==> src/rtl/ripple_count_monitor_pkg.sv <==
// Shared types, default parameters and the modular-delta classifier for the
// ripple counter monitor.
package ripple_mon_pkg;

    localparam int DEF_WIDTH         = 4;
    localparam int DEF_STABLE_CYCLES = 3;
    localparam int DEF_EPOCH_W       = 8;

    typedef enum logic {
        INIT  = 1'b0,
        TRACK = 1'b1
    } state_t;

    typedef enum logic [1:0] {
        D_NONE = 2'd0,
        D_UP   = 2'd1,
        D_DOWN = 2'd2,
        D_SKIP = 2'd3
    } delta_kind_t;

    // d is (new - old) already reduced modulo 2^w by the caller's width.
    function automatic delta_kind_t classify_delta(input logic [31:0] d, input int w);
        logic [31:0] mask;
        logic [31:0] dm;
        mask = (w >= 32) ? 32'hFFFF_FFFF : ((32'd1 << w) - 32'd1);
        dm   = d & mask;
        if (dm == 32'd0)
            return D_NONE;
        else if (dm == 32'd1)
            return D_UP;
        else if (dm == mask)
            return D_DOWN;
        else
            return D_SKIP;
    endfunction

endpackage

==> src/rtl/ripple_count_monitor_if.sv <==
// Bundle between the raw ripple counter (master) and the monitor (slave),
// including the monitor FSM state for observation.
interface ripple_mon_if
    import ripple_mon_pkg::*;
#(
    parameter int WIDTH   = DEF_WIDTH,
    parameter int EPOCH_W = DEF_EPOCH_W
);
    // count_in/up_or_down are free-running level signals with no handshake;
    // every monitor output pulse lasts exactly one clk cycle, sticky flags hold.
    logic [WIDTH-1:0]   count_in;
    logic               up_or_down;
    logic [WIDTH-1:0]   count_q;
    logic               count_valid;
    logic               step_up;
    logic               step_down;
    logic               wrap;
    logic [EPOCH_W-1:0] epoch;
    logic               skip_err;
    logic               dir_err;
    state_t             state;

    modport master (
        output count_in, up_or_down,
        input  count_q, count_valid, step_up, step_down, wrap, epoch,
               skip_err, dir_err, state
    );

    modport slave (
        input  count_in, up_or_down,
        output count_q, count_valid, step_up, step_down, wrap, epoch,
               skip_err, dir_err, state
    );
endinterface

==> src/rtl/ripple_count_monitor_sync_2ff.sv <==
// Two-flop synchronizer, one pair per bit, cleared synchronously.
module sync_2ff #(
    parameter int W = 1
) (
    input  logic         clk,
    input  logic         clear,
    input  logic [W-1:0] d,
    output logic [W-1:0] q
);
    logic [W-1:0] r_s1;
    logic [W-1:0] r_s2;

    always_ff @(posedge clk) begin
        if (clear) begin
            r_s1 <= '0;
            r_s2 <= '0;
        end else begin
            r_s1 <= d;
            r_s2 <= r_s1;
        end
    end

    assign q = r_s2;
endmodule

==> src/rtl/ripple_count_monitor.sv <==
// Synchronizes, debounces and classifies the ripple counter output, keeping
// an epoch (wrap) count and sticky skip/direction error flags.
module ripple_count_monitor
    import ripple_mon_pkg::*;
#(
    parameter int WIDTH         = DEF_WIDTH,
    parameter int STABLE_CYCLES = DEF_STABLE_CYCLES,
    parameter int EPOCH_W       = DEF_EPOCH_W
) (
    input  logic        clk,
    input  logic        clear,
    ripple_mon_if.slave bus
);
    localparam int STAB_W = (STABLE_CYCLES > 1) ? $clog2(STABLE_CYCLES) : 1;
    localparam logic [STAB_W-1:0] STAB_MAX = STAB_W'(STABLE_CYCLES - 1);
    localparam logic [WIDTH-1:0]  CNT_MAX  = '1;

    logic [WIDTH-1:0]   w_cnt_s;
    logic               w_dir_s;
    logic               w_stable;
    logic [WIDTH-1:0]   w_delta;
    delta_kind_t        w_kind;

    logic [WIDTH-1:0]   r_cand;
    logic [STAB_W-1:0]  r_stab;
    state_t             r_state;
    logic [WIDTH-1:0]   r_count_q;
    logic               r_count_valid;
    logic               r_step_up;
    logic               r_step_down;
    logic               r_wrap;
    logic [EPOCH_W-1:0] r_epoch;
    logic               r_skip_err;
    logic               r_dir_err;

    sync_2ff #(.W(WIDTH)) u_sync_cnt (
        .clk   (clk),
        .clear (clear),
        .d     (bus.count_in),
        .q     (w_cnt_s)
    );

    sync_2ff #(.W(1)) u_sync_dir (
        .clk   (clk),
        .clear (clear),
        .d     (bus.up_or_down),
        .q     (w_dir_s)
    );

    // Any change restarts the count, so a value must be seen STABLE_CYCLES times in a row.
    always_ff @(posedge clk) begin
        if (clear) begin
            r_cand <= '0;
            r_stab <= '0;
        end else if (w_cnt_s != r_cand) begin
            r_cand <= w_cnt_s;
            r_stab <= '0;
        end else if (r_stab != STAB_MAX) begin
            r_stab <= r_stab + STAB_W'(1);
        end
    end

    assign w_stable = (w_cnt_s == r_cand) && (r_stab == STAB_MAX);
    assign w_delta  = r_cand - r_count_q;
    assign w_kind   = classify_delta(32'(w_delta), WIDTH);

    always_ff @(posedge clk) begin
        if (clear) begin
            r_state       <= INIT;
            r_count_q     <= '0;
            r_count_valid <= 1'b0;
            r_step_up     <= 1'b0;
            r_step_down   <= 1'b0;
            r_wrap        <= 1'b0;
            r_epoch       <= '0;
            r_skip_err    <= 1'b0;
            r_dir_err     <= 1'b0;
        end else begin
            r_count_valid <= 1'b0;
            r_step_up     <= 1'b0;
            r_step_down   <= 1'b0;
            r_wrap        <= 1'b0;
            case (r_state)
                INIT: begin
                    if (w_stable) begin
                        r_count_q     <= r_cand;
                        r_count_valid <= 1'b1;
                        r_state       <= TRACK;
                    end
                end
                TRACK: begin
                    if (w_stable && (r_cand != r_count_q)) begin
                        r_count_q     <= r_cand;
                        r_count_valid <= 1'b1;
                        case (w_kind)
                            D_UP: begin
                                r_step_up <= 1'b1;
                                if (!w_dir_s)
                                    r_dir_err <= 1'b1;
                                if (r_count_q == CNT_MAX) begin
                                    r_wrap  <= 1'b1;
                                    r_epoch <= r_epoch + EPOCH_W'(1);
                                end
                            end
                            D_DOWN: begin
                                r_step_down <= 1'b1;
                                if (w_dir_s)
                                    r_dir_err <= 1'b1;
                                if (r_count_q == '0) begin
                                    r_wrap  <= 1'b1;
                                    r_epoch <= r_epoch - EPOCH_W'(1);
                                end
                            end
                            D_SKIP:  r_skip_err <= 1'b1;
                            default: ;
                        endcase
                    end
                end
                default: r_state <= INIT;
            endcase
        end
    end

    assign bus.count_q     = r_count_q;
    assign bus.count_valid = r_count_valid;
    assign bus.step_up     = r_step_up;
    assign bus.step_down   = r_step_down;
    assign bus.wrap        = r_wrap;
    assign bus.epoch       = r_epoch;
    assign bus.skip_err    = r_skip_err;
    assign bus.dir_err     = r_dir_err;
    assign bus.state       = r_state;
endmodule

==> src/flat_wrapper.sv <==
// flat-port wrapper written by rule: the top's interface ports become plain ports
module ripple_count_monitor_flat import ripple_mon_pkg::*;
#(
    parameter int WIDTH         = DEF_WIDTH,
    parameter int STABLE_CYCLES = DEF_STABLE_CYCLES,
    parameter int EPOCH_W       = DEF_EPOCH_W
)
  (clk, clear, bus_count_in, bus_up_or_down, bus_count_q, bus_count_valid, bus_step_up, bus_step_down, bus_wrap, bus_epoch, bus_skip_err, bus_dir_err, bus_state);
  ripple_mon_if #(.WIDTH(WIDTH), .EPOCH_W(EPOCH_W)) bus_i ();
  input  logic clk;
  input  logic clear;
  input wire logic [$bits(bus_i.count_in)-1:0] bus_count_in;
  input wire logic [$bits(bus_i.up_or_down)-1:0] bus_up_or_down;
  output wire logic [$bits(bus_i.count_q)-1:0] bus_count_q;
  output wire logic [$bits(bus_i.count_valid)-1:0] bus_count_valid;
  output wire logic [$bits(bus_i.step_up)-1:0] bus_step_up;
  output wire logic [$bits(bus_i.step_down)-1:0] bus_step_down;
  output wire logic [$bits(bus_i.wrap)-1:0] bus_wrap;
  output wire logic [$bits(bus_i.epoch)-1:0] bus_epoch;
  output wire logic [$bits(bus_i.skip_err)-1:0] bus_skip_err;
  output wire logic [$bits(bus_i.dir_err)-1:0] bus_dir_err;
  output wire logic [$bits(bus_i.state)-1:0] bus_state;
  assign bus_i.count_in = bus_count_in;
  assign bus_i.up_or_down = bus_up_or_down;
  assign bus_count_q = bus_i.count_q;
  assign bus_count_valid = bus_i.count_valid;
  assign bus_step_up = bus_i.step_up;
  assign bus_step_down = bus_i.step_down;
  assign bus_wrap = bus_i.wrap;
  assign bus_epoch = bus_i.epoch;
  assign bus_skip_err = bus_i.skip_err;
  assign bus_dir_err = bus_i.dir_err;
  assign bus_state = bus_i.state;
  ripple_count_monitor #(.WIDTH(WIDTH), .STABLE_CYCLES(STABLE_CYCLES), .EPOCH_W(EPOCH_W)) u_core (.clk(clk), .clear(clear), .bus(bus_i));
endmodule
==> config.mk <==
export PLATFORM = ihp-sg13g2
export DESIGN_NAME = ripple_count_monitor_flat
export DESIGN_NICKNAME = d
export VERILOG_FILES = /design/src/rtl/ripple_count_monitor_pkg.sv /design/src/rtl/ripple_count_monitor_if.sv /design/src/rtl/ripple_count_monitor_sync_2ff.sv /design/src/rtl/ripple_count_monitor.sv /design/src/flat_wrapper.sv
export SDC_FILE = /design/constraint.sdc
export NUM_CORES = 1
export LEC_CHECK = 0
export BUFFER_PORTS_ARGS = -buffer_cell sg13g2_buf_2
export CAP_MARGIN = 10
export CORE_UTILIZATION = 50
export CTS_CLUSTER_SIZE = 8
export DETAILED_ROUTE_END_ITERATION = 10
export PLACE_DENSITY = 0.72
export SYNTH_ARGS = -nofsm -noshare
export SYNTH_HDL_FRONTEND = slang
export SYNTH_SLANG_ARGS = --single-unit
==> constraint.sdc <==
create_clock -name clk -period 3.78 [get_ports clk]
set_clock_uncertainty 0.05 [all_clocks]
set_input_delay 0.756 -clock clk [delete_from_list [all_inputs] [get_ports clk]]
set_output_delay 0.756 -clock clk [all_outputs]
set_load 0.05 [all_outputs]
==> run summary, run 1 <==
Power Dens Cells - 176 mW/mm^2
Metal4 wire length - 144 um
Root Buffer - buf_4
Post-synth top area share - 0.493
Tap Count - 0
Worst slew pin tran - 0.459 ns
HPWL Detailed - 4110 um
Vias in the first global route - 1,532
RSZ-0062 raised after global routing - no
Syn Area/Cell - 16.7 um^2
Synth unique cells - 31
Worst Setup End Kind - flop
Placer Congestion - 0.484
Slew headroom - 0.817
Most common cell in the netlist - dfrbpq_1
Leak Pwr - 0.172 uW
Fin worst setup slack - 1.69 ns
Maximum level of the CTS H-tree - 3
Final setup TNS - 0 ns
Area delta synth->final - 17.6%
Post-cts resize count - 0
Sequential cell area fraction in the yosys report - 0.493
CTS tree - built
Skew-Pair Late Insertion Delay - 0.22 ns
Initial drt markers - 192
DRC Markers - 0
Period minus WS final - 2.09 ns
# hold bufs at CTS - 0
Startpoint types - flop
Main synth FF type - dfrbpq_1
Final Cycle Share - 0.553
Vias - 1,514
Core area - 0.00659 mm^2
Post-synthesis instance area - 0.00348 mm^2
Critical path cell sequence - xnor2_1, nand4_1, nor3_1, nand2_1, a221oi_1, buf_1, nor2b_1, mux2_1
Die height - 118 um
Router iterations before antenna repair - 4
Mapped Cells - 208
Worst EP arrival - 2.14 ns
CP max stage delay - 0.41 ns
I/O Buffers - 25
Final wirelength - 5300 um
R2R Path Start - u_core.r_cand[3]$_SDFFE_PP0P_
Ports - 26
Max-slew violations - 0
Global-route wire length before repair - 8890 um
Setup crit start - u_core.r_cand[3]$_SDFFE_PP0P_
Pins over their fanout limit - 0
Max cap viols - 0
Initial core utilization - 0.527
Die W - 118 um
# Post-CTS Setup Buffers - 0
Synth warnings - 1
# rows - 21
Crit Path Category - reg2reg
Max clock buf depth - 2
Final Net Count - 287
Metal3 routed WL - 2340 um
Fmax - 0.479 GHz
Worst path slowest cell - nor3_1
Final setup vio count - 0
Worst Path Required - 3.83 ns
Pre-CTS setup slack - 1.71 ns
Full die area - 0.0140 mm^2
R2R Setup Slk - 1.69 ns
Wire length per cell - 18.7 um
Synth Register Bits - 35
Worst-case vdd ir drop - 1950 uV
Status - complete, no violations
Clk slew on worst S/H paths - 0.04 ns
Synth cell count leaders - dfrbpq_1, nor2b_1, a21oi_1
Post-route ant nets - 0
WL Metal2 - 2800 um
Overflow left after global routing - 0
# clock sinks - 35
Fraction of layout cells with a size suffix above 1 - 0.148
Hold Violations, Final - 0
Largest net degree at the start of global routing - 9
N_diodes - 0
CP max FO - 8
HP Start - u_core.u_sync_cnt.r_s1[3]$_SDFF_PP0_
Synth area leader - dfrbpq_1
CTS Buf Count - 9
Initial antenna violation count - 0
HP Class - reg2reg
Vias per std cell - 5.35
Synth area leaders - dfrbpq_1, nor2b_1, a21oi_1
GRT Overall Usage - 0.0568
cells by family after synthesis:
| group | Yosys count | share of synthesized area |
|---|---|---|
| AOI/OAI and AO/OA | 35 | 0.104 |
| xor gates and xnor gates | 11 | 0.0459 |
| buffers and inverters | 23 | 0.0506 |
| DFF | 35 | 0.493 |
| muxes | 11 | 0.0600 |
| other | 1 | 0.00209 |
| and+or+nand+nor | 92 | 0.244 |
layout by cell type (no fill, tap or decap):
| master | n |
|---|---|
| dfrbpq_1 | 35 |
| tiehi | 35 |
| buf_2 | 25 |
| nor2b_1 | 23 |
| inv_1 | 19 |
| a21oi_1 | 18 |
| nor2_1 | 16 |
| buf_1 | 11 |
| and2_1 | 9 |
| buf_4 | 9 |
| nand2_1 | 8 |
| xnor2_1 | 7 |
| nor3_1 | 6 |
| nand3_1 | 6 |
| o21ai_1 | 6 |
| mux2_1 | 6 |
| nand2b_1 | 5 |
| a221oi_1 | 5 |
| nor4_1 | 5 |
| mux2_2 | 5 |
| nand4_1 | 4 |
| xor2_1 | 4 |
| a21o_1 | 4 |
| or2_1 | 3 |
| a22oi_1 | 2 |
| or4_1 | 2 |
| nor2b_2 | 1 |
| nand2b_2 | 1 |
| nor4_2 | 1 |
| and3_1 | 1 |
| nand3b_1 | 1 |
final timing paths:
check,to,depth (start not counted)
max,u_core.bus.epoch[5]$_SDFFE_PP0P_,8
max reg2reg,u_core.bus.epoch[5]$_SDFFE_PP0P_,8
min reg2reg,u_core.u_sync_cnt.q[3]$_SDFF_PP0_,1
min,u_core.u_sync_cnt.q[3]$_SDFF_PP0_,1
metrics by stage:
step / utilization / instance area, um^2 / hold WS (ns) / std cells / total power, uW
detailed placement: 0.596 / 3930 / 0.198 / 269 / 548
global placement: 0.596 / 3930 / 0.198 / 269 / 547
global route: 0.620 / 4090 / 0.216 / 283 / 748
CTS: 0.620 / 4090 / 0.210 / 283 / 725
finish: 0.620 / 4090 / 0.208 / 283 / 720
floorplan: - / 3720 / 0.196 / 242 / 541
state kept, by name, summed over array words and instances (netlist names):
signal                  cells
u_core.bus.epoch            8
u_core.bus.count_q          4
u_core.r_cand               4
u_core.u_sync_cnt.q         4
u_core.u_sync_cnt.r_s1      4
u_core.r_stab               2
u_core.bus.count_valid      1
u_core.bus.dir_err          1
u_core.bus.skip_err         1
u_core.bus.state            1
u_core.bus.step_down        1
u_core.bus.step_up          1
u_core.bus.wrap             1
u_core.u_sync_dir.q         1
u_core.u_sync_dir.r_s1      1
where the power goes:
part           switching [uW]  internal (uW)  total (uW)
Clock                    85.9           91.1         177
Combinational            17.7           12.2        29.9
Sequential               3.13            509         513
final cells by class:
class                           instances  area [um^2]
Fill cell                             350         2500
Tie cell                               35          254
Timing Repair Buffer                   36          307
Multi-Input combinational cell        149         1580
Sequential cell                        35         1710
Clock buffer                            9          131
Clock inverter                          5         27.2
Inverter                               14         76.2
worst max-delay path: cells and delay by family, from the launching register on:
kind | cells | cell delay [ns]
multiplexers | 1 | 0.16
AND/OR/NAND/NOR | 4 | 0.87
flip-flops | 1 | 0.28
AO/OA/AOI/OAI | 1 | 0.26
buffers and inverters | 1 | 0.23
XOR/XNOR | 1 | 0.13
routing by layer:
layer / GRT usage / up-vias / part of all wire
Metal5: 0 / - / 0.0013
Metal1: - / 848 / -
Metal3: 0.0881 / 39 / 0.44
Metal4: 0 / 3 / 0.027
Metal2: 0.146 / 624 / 0.53
Note: power is estimated with default switching activity, not from simulation.
==> run 2, diff against run 1 <==
--- a/config.mk
+++ b/config.mk
@@ -5,12 +5,13 @@
 export SDC_FILE = /design/constraint.sdc
 export NUM_CORES = 1
 export LEC_CHECK = 0
+export ABC_AREA = 1
 export BUFFER_PORTS_ARGS = -buffer_cell sg13g2_buf_2
 export CAP_MARGIN = 10
 export CORE_UTILIZATION = 50
 export CTS_CLUSTER_SIZE = 8
 export DETAILED_ROUTE_END_ITERATION = 10
-export PLACE_DENSITY = 0.72
+export PLACE_DENSITY = 0.75
 export SYNTH_ARGS = -nofsm -noshare
 export SYNTH_HDL_FRONTEND = slang
 export SYNTH_SLANG_ARGS = --single-unit
==> constraint.sdc (replaced) <==
create_clock -name clk -period 1.91 [get_ports clk]
set_clock_uncertainty 0.05 [all_clocks]
set_input_delay 0.382 -clock clk [delete_from_list [all_inputs] [get_ports clk]]
set_output_delay 0.382 -clock clk [all_outputs]
set_load 0.05 [all_outputs]
==> run 2 against run 1 <==
  * Synthesized area down 7.3%
  * Hold slack worse by 0.0063 ns
  * Sequential cell count unchanged
==> run summary, run 2 <==
Router iterations before antenna repair - 4
Worst Path Required - 1.95 ns
Clk slew on worst S/H paths - 0.04 ns
Reg2reg end - u_core.bus.epoch[2]$_SDFFE_PP0P_
Overflow left after global routing - 0
Root Buffer - buf_4
Final setup vio count - 0
Synth area leader - dfrbpq_1
Fin worst setup slack - 0.201 ns
Max cap viols - 0
Full die area - 0.0133 mm^2
Initial drt markers - 61
Slew headroom - 0.906
CP max FO - 8
R2R Setup Slk - 0.20 ns
Global-route wire length before repair - 8270 um
Number of fill cells - 331
Max clock buf depth - 2
Pins over their fanout limit - 0
DRC Markers - 0
GRT Overall Usage - 0.0560
FF-to-FF path depth - 16
Vias per std cell - 4.89
HP Class - reg2reg
Seq. cell area - 0.00171 mm^2
Mapped Cells - 199
Worst slew pin tran - 0.235 ns
Pre-CTS setup slack - 0.141 ns
CTS tree - built
I/O Buffers - 25
Vias in the first global route - 1,385
R2R Path Start - u_core.r_cand[1]$_SDFFE_PP0P_
Area of the multi-input gates - 0.00132 mm^2
Worst Setup End Kind - flop
Wire length per cell - 18.2 um
WHS - 0.202 ns
Most common cell in the netlist - dfrbpq_1
# clock sinks - 35
Power Dens Cells - 373 mW/mm^2
Synth unique cells - 24
Tap Count - 0
Final Net Count - 279
Placer Congestion - 0.460
# rows - 20
Crit path to - u_core.bus.epoch[2]$_SDFFE_PP0P_
Final Cycle Share - 0.895
Hold Violations, Final - 0
CTS Buf Count - 9
N_diodes - 0
Crit Path Category - reg2reg
Synth Register Bits - 35
Synth area leaders - dfrbpq_1, nand2_1, xnor2_1
Post-route ant nets - 0
Largest net degree at the start of global routing - 9
Main synth FF type - dfrbpq_1
Maximum level of the CTS H-tree - 3
Vias - 1,346
Core area - 0.00602 mm^2
Status - complete, no violations
Synth warnings - 1
# Post-CTS Setup Buffers - 0
Fmax - 0.585 GHz
Worst EP arrival - 1.75 ns
Ports - 26
HPWL Detailed - 3930 um
Largest register FFs - 8
Setup crit start - u_core.r_cand[1]$_SDFFE_PP0P_
Initial antenna violation count - 0
Syn Area/Cell - 16.2 um^2
Skew-Pair Late Insertion Delay - 0.22 ns
Most frequent cells in the layout - dfrbpq_1, tiehi, nand2_1
Period minus WS final - 1.71 ns
Fraction of layout cells with a size suffix above 1 - 0.189
Post-synthesis instance area - 0.00322 mm^2
Die W - 115 um
Worst-case vdd ir drop - 3160 uV
Initial core utilization - 0.535
Max-slew violations - 0
Synth cell count leaders - dfrbpq_1, nand2_1, inv_1
Util after Layout - 0.642
Startpoint types - flop
Sequential cell area fraction in the yosys report - 0.532
Final wirelength - 5000 um
Leak Pwr - 0.149 uW
Die height - 115 um
Post-synth top area share - 0.532
Area delta synth->final - 20.0%
==> run 2: cell types whose count changed in the layout (fill, tap and decap cells not counted), moves of 5 or more <==
cell	change
a221oi_1	-5
and2_1	-9
inv_1	+7
mux2_1	-6
mux2_2	-5
nand2_1	+19
nand2_2	+7
nor2b_1	-7
o21ai_1	+10
==> run 2: per-layer routing <==
metal / wire (um) / global-route usage / vias up
Metal5: 0 / 0 / -
Metal1: - / - / 775
Metal4: 22 / 0 / 0
Metal3: 2050 / 0.0802 / 7
Metal2: 2930 / 0.154 / 564
==> run 2: cell families (layout without fill, tap and decap cells) <==
group,after synthesis,count (layout),share of synthesized area
and+or+nand+nor,84,84,0.225
buffers and inverters,27,69,0.0574
DFF,35,35,0.532
AOI/OAI and AO/OA,34,34,0.102
other,1,35,0.00225
xor gates and xnor gates,18,18,0.0811
==> run 2: how the worst min path moves through the flow <==
stage / startpoint / end / slack, ns / depth (start not counted)
after detailed placement: u_core.r_stab[1]$_SDFFE_PP0P_ / u_core.r_stab[0]$_SDFFE_PP0P_ / 0.19 / 1
after CTS: u_core.r_stab[1]$_SDFFE_PP0P_ / u_core.r_stab[0]$_SDFFE_PP0P_ / 0.20 / 1
after global placement: u_core.r_stab[1]$_SDFFE_PP0P_ / u_core.r_stab[0]$_SDFFE_PP0P_ / 0.19 / 1
final: u_core.r_stab[1]$_SDFFE_PP0P_ / u_core.r_stab[0]$_SDFFE_PP0P_ / 0.20 / 1
after floorplan: u_core.r_stab[1]$_SDFFE_PP0P_ / u_core.r_stab[0]$_SDFFE_PP0P_ / 0.19 / 1
after global routing: u_core.r_stab[1]$_SDFFE_PP0P_ / u_core.r_stab[0]$_SDFFE_PP0P_ / 0.20 / 1
==> run 2: per-stage QoR <==
step | cells | power, uW | TNS (ns) | instance area [um^2]
finish | 275 | 1440 | 0 | 3870
global route | 275 | 1500 | -0.00480 | 3870
CTS | 275 | 1450 | 0 | 3850
detailed placement | 261 | 1100 | 0 | 3700
global placement | 261 | 1100 | 0 | 3700
floorplan | 233 | 1080 | 0 | 3470
==> run 2: report_power, final <==
part	internal, uW	switching, uW	total, uW
clock network	180	172	353
registers	1010	7.50	1020
logic	26.4	44.9	71.3
total	1220	225	1440
==> run 2: repair_timing <==
action | CTS | global route
setup endpoints to repair | 0 | 6
resized for setup | 0 | 2
hold buffers | 0 | 0
==> run 2: cell type report <==
class                      instances  area share
clock inverter                     5     0.00704
multi-input combinational        136       0.342
timing repair buffer              33      0.0756
sequential                        35       0.443
tie                               35      0.0657
clock buffer                       9      0.0338
inverter                          22      0.0324
==> run 2: worst max-delay path, cell delays in order (launching register included) <==
cell      delay (ns)
dfrbpq_1        0.21
inv_1           0.06
nand2_1         0.07
a21oi_2         0.09
nand2_1         0.09
nand3_1         0.05
nand2_1         0.10
inv_1           0.06
nand2_1         0.06
nor3_2          0.13
nand2_1         0.07
nand2_1         0.06
nand2_1         0.09
inv_1           0.11
buf_4           0.14
o21ai_1         0.06
a21oi_1         0.08
==> run 3, diff against run 2 <==
--- a/config.mk
+++ b/config.mk
@@ -11,7 +11,8 @@
 export CORE_UTILIZATION = 50
 export CTS_CLUSTER_SIZE = 8
 export DETAILED_ROUTE_END_ITERATION = 10
-export PLACE_DENSITY = 0.75
+export PLACE_DENSITY = 0.84
+export SETUP_SLACK_MARGIN = 0.5
 export SYNTH_ARGS = -nofsm -noshare
 export SYNTH_HDL_FRONTEND = slang
 export SYNTH_SLANG_ARGS = --single-unit
==> run 3 against run 2 <==
  * First-iteration DRC count up 120%
  * Hold slack improved by 0.0024 ns
  * Cell count is 19% higher
  * Critical path type unchanged
  * Highest routed layer is now Metal5
==> run summary, run 3 (synthesis gave the netlist of run 2 again) <==
CTS tree - built
Clk slew on worst S/H paths - 0.05 ns
Initial core utilization - 0.535
Max clock buf depth - 2
Final Cycle Share - 0.917
GR Util Metal2 - 0.213
Max-slew violations - 0
Metal4 wire length - 705 um
WL Metal2 - 3630 um
Crit Path Category - reg2reg
Initial drt markers - 132
Placed cell areas - 0.00372 mm^2
Worst Hold Depth - 1
Overflow left after global routing - 0
Placer Congestion - 0.469
Tap Count - 0
Fmax - 0.571 GHz
CP max FO - 4
Worst slew pin tran - 0.283 ns
CP top delay family - simple AND/OR/NAND/NOR gates
Worst Path Required - 1.95 ns
Die W - 115 um
Startpoint types - flop
Most frequent cells in the layout - buf_1, tiehi, buf_2
Final setup TNS - 0 ns
N_diodes - 0
Metal3 usage - 0.0946
Post-route ant nets - 0
Period minus WS final - 1.75 ns
Largest net degree at the start of global routing - 9
I/O Buffers - 25
GRT Overall Usage - 0.0737
Global-route wire length before repair - 11,000 um
FF-to-FF path depth - 14
Reg2reg end - u_core.bus.epoch[0]$_SDFFE_PP0P_
Final setup vio count - 0
Post-route cell area - 0.00442 mm^2
# clock sinks - 35
Vias - 1,751
Final Net Count - 329
Status - complete, no violations
Root Buffer - buf_4
CP Buf/Inv Count - 5
Final wirelength - 6930 um
Worst Setup End Kind - flop
Vias per std cell - 5.35
R2R Path Start - u_core.r_cand[0]$_SDFFE_PP0P_
Leak Pwr - 0.134 uW
Area delta synth->final - 37.2%
Core area - 0.00602 mm^2
Slew headroom - 0.887
Initial antenna violation count - 0
# rows - 20
Largest register FFs - 8
Skew-Pair Late Insertion Delay - 0.22 ns
WHS - 0.204 ns
Critical path cell sequence - inv_1, nand2_2, a21oi_2, xnor2_1, buf_1, buf_1, nand2_1, nor3_2, buf_1, inv_1, o21ai_1, nor2_2, xnor2_1, nor2_1
HPWL Detailed - 4030 um
Worst EP arrival - 1.79 ns
Number of fill cells - 244
Max cap viols - 0
GRT busiest layer - Metal2
Router iterations before antenna repair - 4
DRC Markers - 0
HP Start - u_core.u_sync_cnt.r_s1[3]$_SDFF_PP0_
Hold Violations, Final - 0
CP max stage delay - 0.21 ns
Power Dens Cells - 334 mW/mm^2
Pins over their fanout limit - 0
Vias in the first global route - 1,723
Full die area - 0.0133 mm^2
Worst-case vdd ir drop - 4050 uV
Worst path slowest cell - dfrbpq_2
CTS Buf Count - 9
Most Frequent Cell on Critical Path - buf_1
R2R Setup Slk - 0.16 ns
Most common cell after layout, fill and taps aside - buf_1
RSZ-0062 raised after global routing - yes
Metal3 routed WL - 2530 um
WHS Endpoint - u_core.u_sync_cnt.q[3]$_SDFF_PP0_
Ports - 26
GR Util Metal4 - 0.00422
HP Class - reg2reg
Wire length per cell - 21.2 um
Maximum level of the CTS H-tree - 3
Fraction of layout cells with a size suffix above 1 - 0.269
Die height - 115 um
[run 3: how the worst max path moves through the flow]
stage                                       startpoint                            endpoint  cells after the start
floorplan           u_core.bus.count_q[1]$_SDFFE_PP0P_    u_core.bus.epoch[7]$_SDFFE_PP0P_                     14
detailed placement       u_core.r_cand[0]$_SDFFE_PP0P_    u_core.bus.epoch[2]$_SDFFE_PP0P_                     16
global route        u_core.bus.count_q[1]$_SDFFE_PP0P_  u_core.bus.count_q[0]$_SDFFE_PP0P_                     14
global placement         u_core.r_cand[0]$_SDFFE_PP0P_    u_core.bus.epoch[1]$_SDFFE_PP0P_                     16
CTS                 u_core.bus.count_q[1]$_SDFFE_PP0P_    u_core.bus.epoch[7]$_SDFFE_PP0P_                     16
finish                   u_core.r_cand[0]$_SDFFE_PP0P_    u_core.bus.epoch[0]$_SDFFE_PP0P_                     14
[run 3: area by class of cell]
| cell class | instances | area (um^2) | area share |
|---|---|---|---|
| clock buffer | 11 | 145 | 0.0328 |
| sequential | 35 | 1730 | 0.390 |
| timing repair buffer | 83 | 740 | 0.167 |
| clock inverter | 5 | 27.2 | 0.00616 |
| multi-input combinational | 136 | 1390 | 0.314 |
| inverter | 22 | 140 | 0.0316 |
| tie | 35 | 254 | 0.0575 |
[run 3: timing repair]
item | CTS | global route
setup buffers | 39 | 11
endpoints found under the setup margin | 14 | 18
pin swaps | 16 | 14
hold buffers | 0 | 0
resized for setup | 27 | 9
[run 3: report_power, final]
part	internal, uW	switching (uW)
Clock	192	174
Sequential	1010	7.59
Combinational	35.6	56.1
[run 3: through the flow]
| step | util | instances | setup slack [ns] | total power (uW) |
|---|---|---|---|---|
| floorplan | - | 233 | 0.297 | 1080 |
| global placement | 0.617 | 261 | 0.156 | 1100 |
| detailed placement | 0.617 | 261 | 0.131 | 1100 |
| CTS | 0.714 | 316 | 0.308 | 1480 |
| global route | 0.734 | 327 | 0.0309 | 1540 |
| finish | 0.734 | 327 | 0.158 | 1480 |
[run 3: routing by layer]
| metal | share of wire | vias up |
|---|---|---|
| Metal4 | 0.10 | 9 |
| Metal3 | 0.37 | 102 |
| Metal2 | 0.52 | 762 |
| Metal5 | 0.0087 | - |
| Metal1 | - | 878 |
